$ cat config.mk
export PLATFORM = ihp-sg13g2
export DESIGN_NAME = uart_rx
export DESIGN_NICKNAME = d
export VERILOG_FILES = /design/src/rtl/uart_rx.sv
export SDC_FILE = /design/constraint.sdc
export NUM_CORES = 1
export LEC_CHECK = 0
export BUFFER_PORTS_ARGS = -buffer_cell sg13g2_buf_2
export CORE_MARGIN = 17
export CORE_UTILIZATION = 57
export DETAILED_ROUTE_END_ITERATION = 7
export GPL_TIMING_DRIVEN = 0
export PLACE_DENSITY = 0.85
export SLEW_MARGIN = 20
export SYNTH_ARGS = -nofsm -noshare
export SYNTH_HDL_FRONTEND = slang
export SYNTH_SLANG_ARGS = --single-unit
$ cat constraint.sdc
create_clock -name clk -period 1.5 [get_ports clk]
set_input_delay 0.15 -clock clk [delete_from_list [all_inputs] [get_ports clk]]
set_output_delay 0.15 -clock clk [all_outputs]
set_load 0.005 [all_outputs]
$ cat src/rtl/uart_rx.sv
// UART receiver: 2-flop synchronised RxD, OVERSAMPLE ticks per bit, mid-bit
// start validation, LSB-first deserialisation and stop-bit framing check.
module uart_rx #(
  parameter int DATA_WIDTH = 8,
  parameter int OVERSAMPLE = 16
) (
  input  logic                  clk,
  input  logic                  rst,
  input  logic                  rx_en,
  input  logic                  RxD,
  output logic [DATA_WIDTH-1:0] rx_data,
  output logic                  rx_valid,
  output logic                  frame_err,
  output logic                  rx_busy
);

  localparam int TW = (OVERSAMPLE > 1) ? $clog2(OVERSAMPLE) : 1;
  localparam int BW = (DATA_WIDTH > 1) ? $clog2(DATA_WIDTH) : 1;

  localparam logic [TW-1:0] TICK_LAST = TW'(OVERSAMPLE - 1);
  localparam logic [TW-1:0] TICK_HALF = TW'(OVERSAMPLE / 2 - 1);
  localparam logic [BW-1:0] BIT_LAST  = BW'(DATA_WIDTH - 1);

  localparam logic [2:0] IDLE  = 3'd0;
  localparam logic [2:0] START = 3'd1;
  localparam logic [2:0] DATA  = 3'd2;
  localparam logic [2:0] STOP  = 3'd3;
  localparam logic [2:0] BREAK = 3'd4;

  logic [1:0]            sync_q, sync_d;
  logic [2:0]            state_q, state_d;
  logic [TW-1:0]         tick_cnt_q, tick_cnt_d;
  logic [BW-1:0]         bit_cnt_q, bit_cnt_d;
  logic [DATA_WIDTH-1:0] shift_q, shift_d;
  logic [DATA_WIDTH-1:0] rx_data_q, rx_data_d;
  logic                  rx_valid_q, rx_valid_d;
  logic                  frame_err_q, frame_err_d;
  logic                  rxd_s;
  logic [DATA_WIDTH:0]   shift_ext;

  assign rxd_s     = sync_q[1];
  assign sync_d    = {sync_q[0], RxD};
  assign shift_ext = {rxd_s, shift_q};

  always_comb begin
    state_d     = state_q;
    tick_cnt_d  = tick_cnt_q;
    bit_cnt_d   = bit_cnt_q;
    shift_d     = shift_q;
    rx_data_d   = rx_data_q;
    rx_valid_d  = 1'b0;
    frame_err_d = 1'b0;

    case (state_q)
      IDLE: begin
        if (rx_en && !rxd_s) begin
          state_d    = START;
          tick_cnt_d = '0;
        end
      end

      START: begin
        if (rx_en) begin
          if (tick_cnt_q == TICK_HALF) begin
            // Line must still be low at mid start bit, otherwise it was a glitch.
            if (!rxd_s) begin
              state_d    = DATA;
              tick_cnt_d = '0;
              bit_cnt_d  = '0;
            end else begin
              state_d = IDLE;
            end
          end else begin
            tick_cnt_d = tick_cnt_q + 1'b1;
          end
        end
      end

      DATA: begin
        if (rx_en) begin
          if (tick_cnt_q == TICK_LAST) begin
            shift_d    = shift_ext[DATA_WIDTH:1];
            tick_cnt_d = '0;
            if (bit_cnt_q == BIT_LAST) begin
              state_d = STOP;
            end else begin
              bit_cnt_d = bit_cnt_q + 1'b1;
            end
          end else begin
            tick_cnt_d = tick_cnt_q + 1'b1;
          end
        end
      end

      STOP: begin
        if (rx_en) begin
          if (tick_cnt_q == TICK_LAST) begin
            tick_cnt_d = '0;
            if (rxd_s) begin
              rx_data_d  = shift_q;
              rx_valid_d = 1'b1;
              state_d    = IDLE;
            end else begin
              frame_err_d = 1'b1;
              state_d     = BREAK;
            end
          end else begin
            tick_cnt_d = tick_cnt_q + 1'b1;
          end
        end
      end

      BREAK: begin
        // Held-low line after a framing error must go high before a new start.
        if (rxd_s) begin
          state_d = IDLE;
        end
      end

      default: begin
        state_d    = IDLE;
        tick_cnt_d = '0;
        bit_cnt_d  = '0;
      end
    endcase
  end

  always_ff @(posedge clk or negedge rst) begin
    if (!rst) begin
      sync_q      <= 2'b11;
      state_q     <= IDLE;
      tick_cnt_q  <= '0;
      bit_cnt_q   <= '0;
      shift_q     <= '0;
      rx_data_q   <= '0;
      rx_valid_q  <= 1'b0;
      frame_err_q <= 1'b0;
    end else begin
      sync_q      <= sync_d;
      state_q     <= state_d;
      tick_cnt_q  <= tick_cnt_d;
      bit_cnt_q   <= bit_cnt_d;
      shift_q     <= shift_d;
      rx_data_q   <= rx_data_d;
      rx_valid_q  <= rx_valid_d;
      frame_err_q <= frame_err_d;
    end
  end

  assign rx_data   = rx_data_q;
  assign rx_valid  = rx_valid_q;
  assign frame_err = frame_err_q;
  assign rx_busy   = (state_q != IDLE);

endmodule
==> results.tsv, run 1 <==
metric	value	unit
synth unique cells	27	
fin area	2910	um2
die footprint	10200	um2
arrival time worst endpoint	1410	ps
Syn Nets	138	
Period Utilization, post-route	0.870	
Mapped Area	2570	um2
initial antenna violation count	0	
TNS Setup	0	ps
switching pwr	0.456	mW
core area	4290	um2
Slew HR	0.885	
TritonCTS Buffers	9	
CP peak stage delay	250	ps
Crit path required time	1610	ps
Seq cells post-synth	30	
critical path class	reg2reg	
max-cap violations	0	
VDD IR max	6580	uV
Worst Max-Slew Pin Slew	287	ps
first-pass GRT wire length	7250	um
I/O pin count	15	
DRC violations left	0	
Mapped Avg Cell Area	19.2	um2
Util after Layout	0.678	
first drt pass iteration count	4	
final hold vios	0	
Via density	6.42	
Lkg Pwr	102	nW
Flop pwr share	0.656	
Area Growth Syn to Fin	13.1	%
max-fanout violation count	0	
Cells after Synth	134	
Routability Congestion	0.486	
Setup Viol. Count Final	0	
PortBufs	14	
grt total ovfl	0	
DRT iter0 DRCs	97	
chip width	101	um
Root Driver	buf_2	
max-slew violation count	0	
largest net degree at the start of global routing	9	
Clock Pin Slew Worst Setup and Hold Paths	50	ps
RSZ-0062 raised after global routing	false	
Setup crit end kind	flop	
crit-path cells	nand4_1, nor4_2, buf_2, buf_2, mux2_1	
PwrDens	659	nW/um2
ant diodes	0	
slowest CP cell	dfrbpq_1	
combinational share of power	0.188	
share of layout cells above drive strength 1	0.182	
placed cell area	2760	um2
CTS sink cnt	30	
Setup Skew	7.46	ps
Internal	1.46	mW
tap cells	0	
Switching Fraction	0.238	
WL/cell	24.7	um
clock buffer depth	2	
f_max	767	MHz
vias	1091	
Ys Warns	1	
worst skew pair latency	230	ps
vias in the first global route	1140	
Final nets	174	
H-Tree Depth	3	
sequential fraction of the synthesis area	0.572	
row count	17	
Startpoint Class	flop	
Hold Path Class	reg2reg	
Die Span Y	101	um
CTS tree	built	
total track usage	0.0648	
DRT Wirelength	4200	um
Clk pwr share	0.156	
post-route ant nets	0	
dpl hpwl	3140	um
cell mode on critical path	buf_2	
worst-path maximum fanout	8	
status	completed	
crit path time final	1300	ps
filler instances	201	
initial core utilization	0.599	
[routing by layer]
layer   vias up  wire, um  global-route usage
Metal3       29      1720              0.0937
Metal2      496      2340               0.177
Metal5        -         0                   0
Metal4        0       141                   0
Metal1      566         -                   -
[placed cells by master, fill, tap and decap left out, types with 3 or more instances in the layout]
cell type / n
a21oi_1: 7
and4_1: 3
buf_1: 11
buf_2: 25
dfrbpq_1: 30
inv_1: 9
mux2_1: 15
nand2_1: 6
nand2b_1: 7
nand3_1: 5
nor2_1: 17
nor3_1: 5
o21ai_1: 6
[sequential cells by signal (all words and copies together) (netlist names)]
signal / flops
frame_err: 1
shift_q: 8
state_q: 3
rx_valid: 1
tick_cnt_q: 4
rx_data: 8
bit_cnt_q: 3
sync_q: 2
[worst paths after layout]
check | to | slack (ps) | cells past startpoint | from
min | sync_q[1] | 210 | 0 | sync_q[0]
max | shift_q[6] | 200 | 5 | tick_cnt_q[2]
min reg2reg | sync_q[1] | 210 | 0 | sync_q[0]
max in group asynchronous | rx_data[6] | 910 | 3 | rst
min in group asynchronous | bit_cnt_q[0] | 290 | 2 | rst
max reg2reg | shift_q[6] | 200 | 5 | tick_cnt_q[2]
[power groups by stage]
stage | Combinational [mW] | Clock (mW) | Sequential [mW]
floorplan | 0.255 | 0 | 1.25
global placement | 0.309 | 0 | 1.27
detailed placement | 0.346 | 0 | 1.27
CTS | 0.348 | 0.307 | 1.26
global route | 0.413 | 0.345 | 1.27
finish | 0.359 | 0.299 | 1.26
[cell families (layout without fill, tap and decap cells)]
family	after synthesis	after routing	share of synthesized area
and+or+nand+nor	57	57	0.204
xor gates and xnor gates	2	2	0.0113
muxes	15	15	0.106
DFF	30	30	0.572
buffers and inverters	12	48	0.0360
AOI/OAI and AO/OA	18	18	0.0706
[through the flow]
stage | power, mW | hold slack, ps | instances | setup WS (ps)
final | 1.92 | 210 | 170 | 196
after global routing | 2.02 | 222 | 170 | 65.2
after CTS | 1.91 | 14.9 | 168 | 94.7
after detailed placement | 1.62 | 195 | 157 | 71.4
after global placement | 1.58 | 185 | 148 | 139
after floorplan | 1.51 | 184 | 134 | 308
[cell usage after synthesis (all sizes together)]
cell | instances | area share
nor3 | 5 | 0.018
nor4 | 4 | 0.021
dfrbpq | 30 | 0.57
xnor2 | 2 | 0.011
or2 | 2 | 0.0071
nand2b | 8 | 0.030
mux2 | 15 | 0.11
nand3 | 5 | 0.018
and4 | 3 | 0.017
nor2b | 2 | 0.0071
inv | 7 | 0.015
nand2 | 7 | 0.021
and3 | 1 | 0.0049
a221oi | 2 | 0.011
buf | 5 | 0.021
nand4 | 2 | 0.0085
nor2 | 17 | 0.048
a21oi | 7 | 0.025
a22oi | 2 | 0.0084
and2 | 1 | 0.0035
o21ai | 6 | 0.021
a21o | 1 | 0.0049
[cell type report]
type | count | area [um2] | share of cell area
buffer | 5 | 54.4 | 0.0187
sequential | 30 | 1470 | 0.506
timing repair buffer | 25 | 234 | 0.0805
clock buffer | 9 | 81.6 | 0.0281
clock inverter | 2 | 10.9 | 0.00375
multi-input combinational | 92 | 1020 | 0.350
inverter | 7 | 38.1 | 0.0131
[timing repair]
item	CTS	global route
hold buffers	0	1
setup buffers	0	1
setup endpoints to repair	0	12
gates resized for setup	0	2
endpoints found under the hold margin	0	1
[critical path: cells and delay by family (launching register included)]
family	cells	cell delay [ps]
buffers and inverters	2	300
multiplexers	1	190
AND/OR/NAND/NOR	2	440
flip-flops	1	250
(Power assumes the default switching activity.)
==> run 2, diff against run 1 <==
--- a/config.mk
+++ b/config.mk
@@ -7,9 +7,10 @@
 export LEC_CHECK = 0
 export BUFFER_PORTS_ARGS = -buffer_cell sg13g2_buf_2
+export CORE_ASPECT_RATIO = 1.5
 export CORE_MARGIN = 17
-export CORE_UTILIZATION = 57
+export CORE_UTILIZATION = 44
 export DETAILED_ROUTE_END_ITERATION = 7
 export GPL_TIMING_DRIVEN = 0
-export PLACE_DENSITY = 0.85
+export PLACE_DENSITY = 0.69
 export SLEW_MARGIN = 20
 export SYNTH_ARGS = -nofsm -noshare
==> constraint.sdc (replaced) <==
create_clock -name clk -period 1.5 [get_ports clk]
set_input_delay 0.15 -clock clk [delete_from_list [all_inputs] [get_ports clk]]
set_output_delay 0.15 -clock clk [all_outputs]
set_load 0.01 [all_outputs]
==> run 2 against run 1 <==
Clock-buffer cell count unchanged. Global-route usage down 1.4 points. Core utilization down 16 points. Non-clock buffer count down 1. Highest routed layer unchanged. Total power up 5.8%. Sequential share of layout area down 0.53 points. Critical path depth unchanged. Flip-flop and latch count unchanged. Final area up 1.1%. Clock skew down 4.4 ps.
==> results.tsv, run 2 (synthesized netlist as in run 1, its figures left out) <==
metric	value	unit	change
status	completed		
Setup Viol. Count Final	0		unchanged
Crit path required time	1590	ps	-20 ps
pre-CTS WS	100	ps	+29.1 ps
Period Utilization, post-route	0.873		+0.00342
most frequent cells in the layout	dfrbpq_1 (30), nor2_1 (17), buf_2 (15), mux2_1 (15), buf_1 (12)		
Die Span Y	128	um	+26%
busiest grt layer	Metal2		
TritonCTS Buffers	9		unchanged
Via density	6.28		-2.1%
CTS sink cnt	30		unchanged
Placed Cells	157		unchanged
Root Driver	buf_4		
initial antenna violation count	0		unchanged
ant diodes	0		unchanged
RSZ-0062 raised after global routing	false		
Final WS setup	191	ps	-5.12 ps
Slew HR	0.881		-0.00410
Metal2 Use GR	0.144		-0.0333
GR Metal3 Demand/Resource	0.0676		-0.0261
WL/cell	24.1	um	-2.4%
core area	5620	um2	+31%
largest net degree at the start of global routing	9		unchanged
sequential cell area	1470	um2	unchanged
H-Tree Depth	3		unchanged
Final nets	173		-0.57%
clock buffer depth	2		unchanged
Hold Path Class	in2reg		
dpl hpwl	3070	um	-2.3%
first-pass GRT wire length	6520	um	-10%
post-route ant nets	0		unchanged
placed cell area	2760	um2	unchanged
# hold bufs at CTS	0		unchanged
Area Growth Syn to Fin	14.3	%	
critical path class	reg2reg		
Startpoint Class	flop		
Setup crit end kind	flop		
TNS Setup	0	ps	unchanged
PortBufs	14		unchanged
fin area	2940	um2	+1.1%
Lkg Pwr	183	nW	+80%
non-filler cells, final	169		-0.59%
max-fanout violation count	0		unchanged
Routability Congestion	0.456		-6.1%
row count	24		+7
Worst Max-Slew Pin Slew	297	ps	+10.3 ps
chip width	96.4	um	-4.7%
worst skew pair latency	210	ps	-20 ps
wire length on Metal2	2200	um	-6.3%
arrival time worst endpoint	1400	ps	about the same
first drt pass iteration count	4		unchanged
multi-input logic area	1020	um2	unchanged
Util after Layout	0.523		-0.155
Clock Pin Slew Worst Setup and Hold Paths	40	ps	about the same
max-slew violation count	0		unchanged
PwrDens	690	nW/um2	+4.6%
Setup Skew	3.10	ps	-4.36 ps
share of layout cells above drive strength 1	0.178		-0.00484
DRC violations left	0		unchanged
max-cap violations	0		unchanged
wire length on Metal3	1600	um	-6.7%
VDD IR max	4880	uV	-26%
DRT iter0 DRCs	97		unchanged
DRT Wirelength	4080	um	-3.0%
total track usage	0.0511		-0.0137
initial core utilization	0.457		-0.142
f_max	764	MHz	-0.39%
worst-path maximum fanout	8		unchanged
final hold vios	0		unchanged
I/O pin count	15		unchanged
vias	1062		-2.7%
total power	2.03	mW	+5.8%
vias in the first global route	1052		-7.7%
grt total ovfl	0		unchanged
filler instances	310		+54%
die footprint	12300	um2	+20%
final hold slack	44.3	ps	-165 ps
DR WL Metal4	278	um	+97%
commonest non-fill, non-tap cell in the layout	dfrbpq_1		
crit path time final	1310	ps	+5.12 ps
Metal4 GRT Util	0.00454		+0.00454
CTS tree	built		
tap cells	0		unchanged
[run 2: final timing paths]
| path | from | end | slack (ps) | cells after the start |
|---|---|---|---|---|
| hold / removal | RxD | sync_q[0] | 40 | 2 |
| hold reg to reg | sync_q[0] | sync_q[1] | 190 | 0 |
| setup reg to reg | tick_cnt_q[2] | shift_q[1] | 190 | 5 |
| min in group asynchronous | rst | state_q[0] | 240 | 2 |
| setup / recovery | tick_cnt_q[2] | shift_q[1] | 190 | 5 |
| max in group asynchronous | rst | rx_data[1] | 770 | 4 |
[run 2: power by group]
group	total, mW	internal (mW)	switching (mW)
Combinational	0.360	0.146	0.214
Clock	0.403	0.223	0.180
Sequential	1.26	1.20	0.0686
[run 2: final cells by class]
cell class | count | share of cell area
clock buffer | 9 | 0.0445
sequential | 30 | 0.500
buffer | 5 | 0.0185
timing repair buffer | 24 | 0.0735
inverter | 7 | 0.0130
clock inverter | 2 | 0.00371
multi-input combinational | 92 | 0.347
[run 2: what timing repair did]
item / CTS / global route
setup buffers: 0 / 1
endpoints found under the setup margin: 0 / 10
resized for setup: 0 / 1
[run 2: routing by layer]
metal / up-vias / part of all wire
Metal3: 33 / 0.39
Metal4: 0 / 0.068
Metal5: - / 0
Metal2: 468 / 0.54
Metal1: 561 / -
[run 2: worst max-delay path, stage by stage (launching register included)]
cell and delay, ps:
dfrbpq_1 250, nand4_1 230, nor4_2 180, buf_2 140
buf_1 190, mux2_1 210
==> run 3, diff against run 2 <==
- CORE_ASPECT_RATIO: 1.5 -> default
- CORE_UTILIZATION: 44 -> 55
- PLACE_DENSITY: 0.69 -> 0.83
==> run 3 against run 2 <==
Clock power is 28% lower. Core utilization rose by 14 points. Largest cell class unchanged. First-iteration DRC count is 28% higher.
==> results.tsv, run 3 (synthesized netlist as in run 1, its figures left out) <==
metric	value	unit	change
busiest grt layer	Metal2		
WL/cell	24.1	um	about the same
VDD IR max	6060	uV	+24%
Setup Viol. Count Final	0		unchanged
RSZ-0062 raised after global routing	false		
Clock Pin Slew Worst Setup and Hold Paths	50	ps	about the same
Switching Fraction	0.236		+0.00746
Startpoint Class	flop		
Setup Skew	7.33	ps	+4.23 ps
clock buffer depth	2		unchanged
vias in the first global route	1040		-1.1%
Period Utilization, post-route	0.875		+0.00193
DRC violations left	0		unchanged
Area Growth Syn to Fin	12.4	%	
first-pass GRT wire length	6620	um	+1.5%
worst skew pair latency	230	ps	+20 ps
TritonCTS Buffers	9		unchanged
first drt pass iteration count	4		unchanged
I/O pin count	15		unchanged
Routability Congestion	0.456		about the same
row count	17		-29%
arrival time worst endpoint	1420	ps	+20 ps
Lkg Pwr	108	nW	-41%
GR Metal3 Demand/Resource	0.0798		+0.0122
switching pwr	0.450	mW	-2.7%
Clk pwr share	0.152		-0.047
post-route ant nets	0		unchanged
Slew HR	0.890		+0.00857
status	completed		
initial core utilization	0.591		+0.133
Hold Path Class	in2reg		
Metal2 Use GR	0.164		+0.0204
grt total ovfl	0		unchanged
dpl hpwl	3090	um	+0.70%
filler instances	205		-34%
Die Span Y	102	um	-20%
combinational share of power	0.187		+0.009
final hold slack	25.2	ps	-19.1 ps
crit path time final	1310	ps	+2.90 ps
TNS Setup	0	ps	unchanged
Root Driver	buf_2		
initial antenna violation count	0		unchanged
H-Tree Depth	3		unchanged
Setup crit end kind	flop		
Crit path required time	1610	ps	+20 ps
total track usage	0.0581		+0.00707
Internal	1.46	mW	-6.7%
PortBufs	14		unchanged
DRT iter0 DRCs	124		+28%
max-slew violation count	0		unchanged
CTS tree	built		
Final nets	173		unchanged
CTS sink cnt	30		unchanged
DRT Wirelength	4080	um	about the same
Worst Max-Slew Pin Slew	276	ps	-21.5 ps
chip width	102	um	+6.2%
Flop pwr share	0.661		+0.037
max-cap violations	0		unchanged
final hold vios	0		unchanged
ant diodes	0		unchanged
Via density	6.25		-0.56%
f_max	762	MHz	-0.22%
largest net degree at the start of global routing	9		unchanged
die footprint	10500	um2	-15%
vias	1056		-0.56%
max-fanout violation count	0		unchanged
share of layout cells above drive strength 1	0.178		unchanged
core area	4350	um2	-23%
most frequent cells in the layout	dfrbpq_1 (30), buf_2 (24), nor2_1 (17)		
PwrDens	661	nW/um2	-4.2%
tap cells	0		unchanged
worst-path maximum fanout	8		unchanged
commonest non-fill, non-tap cell in the layout	dfrbpq_1		
Metal4 GRT Util	0		-0.00454
critical path class	reg2reg		
[run 3: cell types whose count changed in the layout (fill, tap and decap cells not counted)]
| cell | previous run | this run |
|---|---|---|
| buf_2 | 15 | 24 |
| buf_4 | 9 | 0 |
[run 3: worst paths after layout]
path | startpoint | endpoint | slack, ps | cells after the start
max in group asynchronous | rst | rx_data[3] | 790 | 4
max reg2reg | tick_cnt_q[2] | shift_q[2] | 190 | 5
min | RxD | sync_q[0] | 30 | 2
max | tick_cnt_q[2] | shift_q[2] | 190 | 5
min in group asynchronous | rst | tick_cnt_q[3] | 270 | 2
min reg2reg | sync_q[0] | sync_q[1] | 200 | 0
[run 3: cell type report]
cell class              count  area (um2)  area share
multi-input cells          92        1020       0.352
inverters                   7        38.1      0.0132
flip-flops and latches     30        1470       0.509
repair buffers             24         216      0.0747
plain buffers               5        54.4      0.0188
clock inverters             2        10.9     0.00377
clock buffers               9        81.6      0.0283
[run 3: worst max-delay path: stages (launching register included)]
cell	delay [ps]
dfrbpq_1	260
nand4_1	220
nor4_2	180
buf_2	150
buf_1	190
mux2_1	210
[run 3: power by group through the flow]
| stage | Clock, mW | Combinational [mW] | Sequential (mW) |
|---|---|---|---|
| after floorplan | 0 | 0.257 | 1.25 |
| after global placement | 0 | 0.312 | 1.27 |
| after detailed placement | 0 | 0.345 | 1.28 |
| after CTS | 0.295 | 0.347 | 1.26 |
| after global routing | 0.327 | 0.402 | 1.27 |
| final | 0.290 | 0.358 | 1.26 |
[run 3: through the flow]
step	cell area [um2]	power, mW	worst slack, ps	utilization	cells
final	2890	1.91	188	0.664	169
after global routing	2890	2.00	45.9	0.664	169
after CTS	2850	1.90	103	0.656	168
after detailed placement	2760	1.62	113	0.635	157
after global placement	2700	1.58	178	0.620	148
after floorplan	2570	1.51	308	-	134
[run 3: per-layer routing]
layer	wire length (um)	up-vias
Metal5	0	-
Metal4	121	0
Metal3	1560	28
Metal2	2390	463
Metal1	-	565
[run 3: timing repair]
item	in CTS	in global routing
endpoints found under the setup margin	0	13
hold buffers	0	0
endpoints found under the hold margin	0	0
gates resized for setup	0	1
setup buffers	0	1
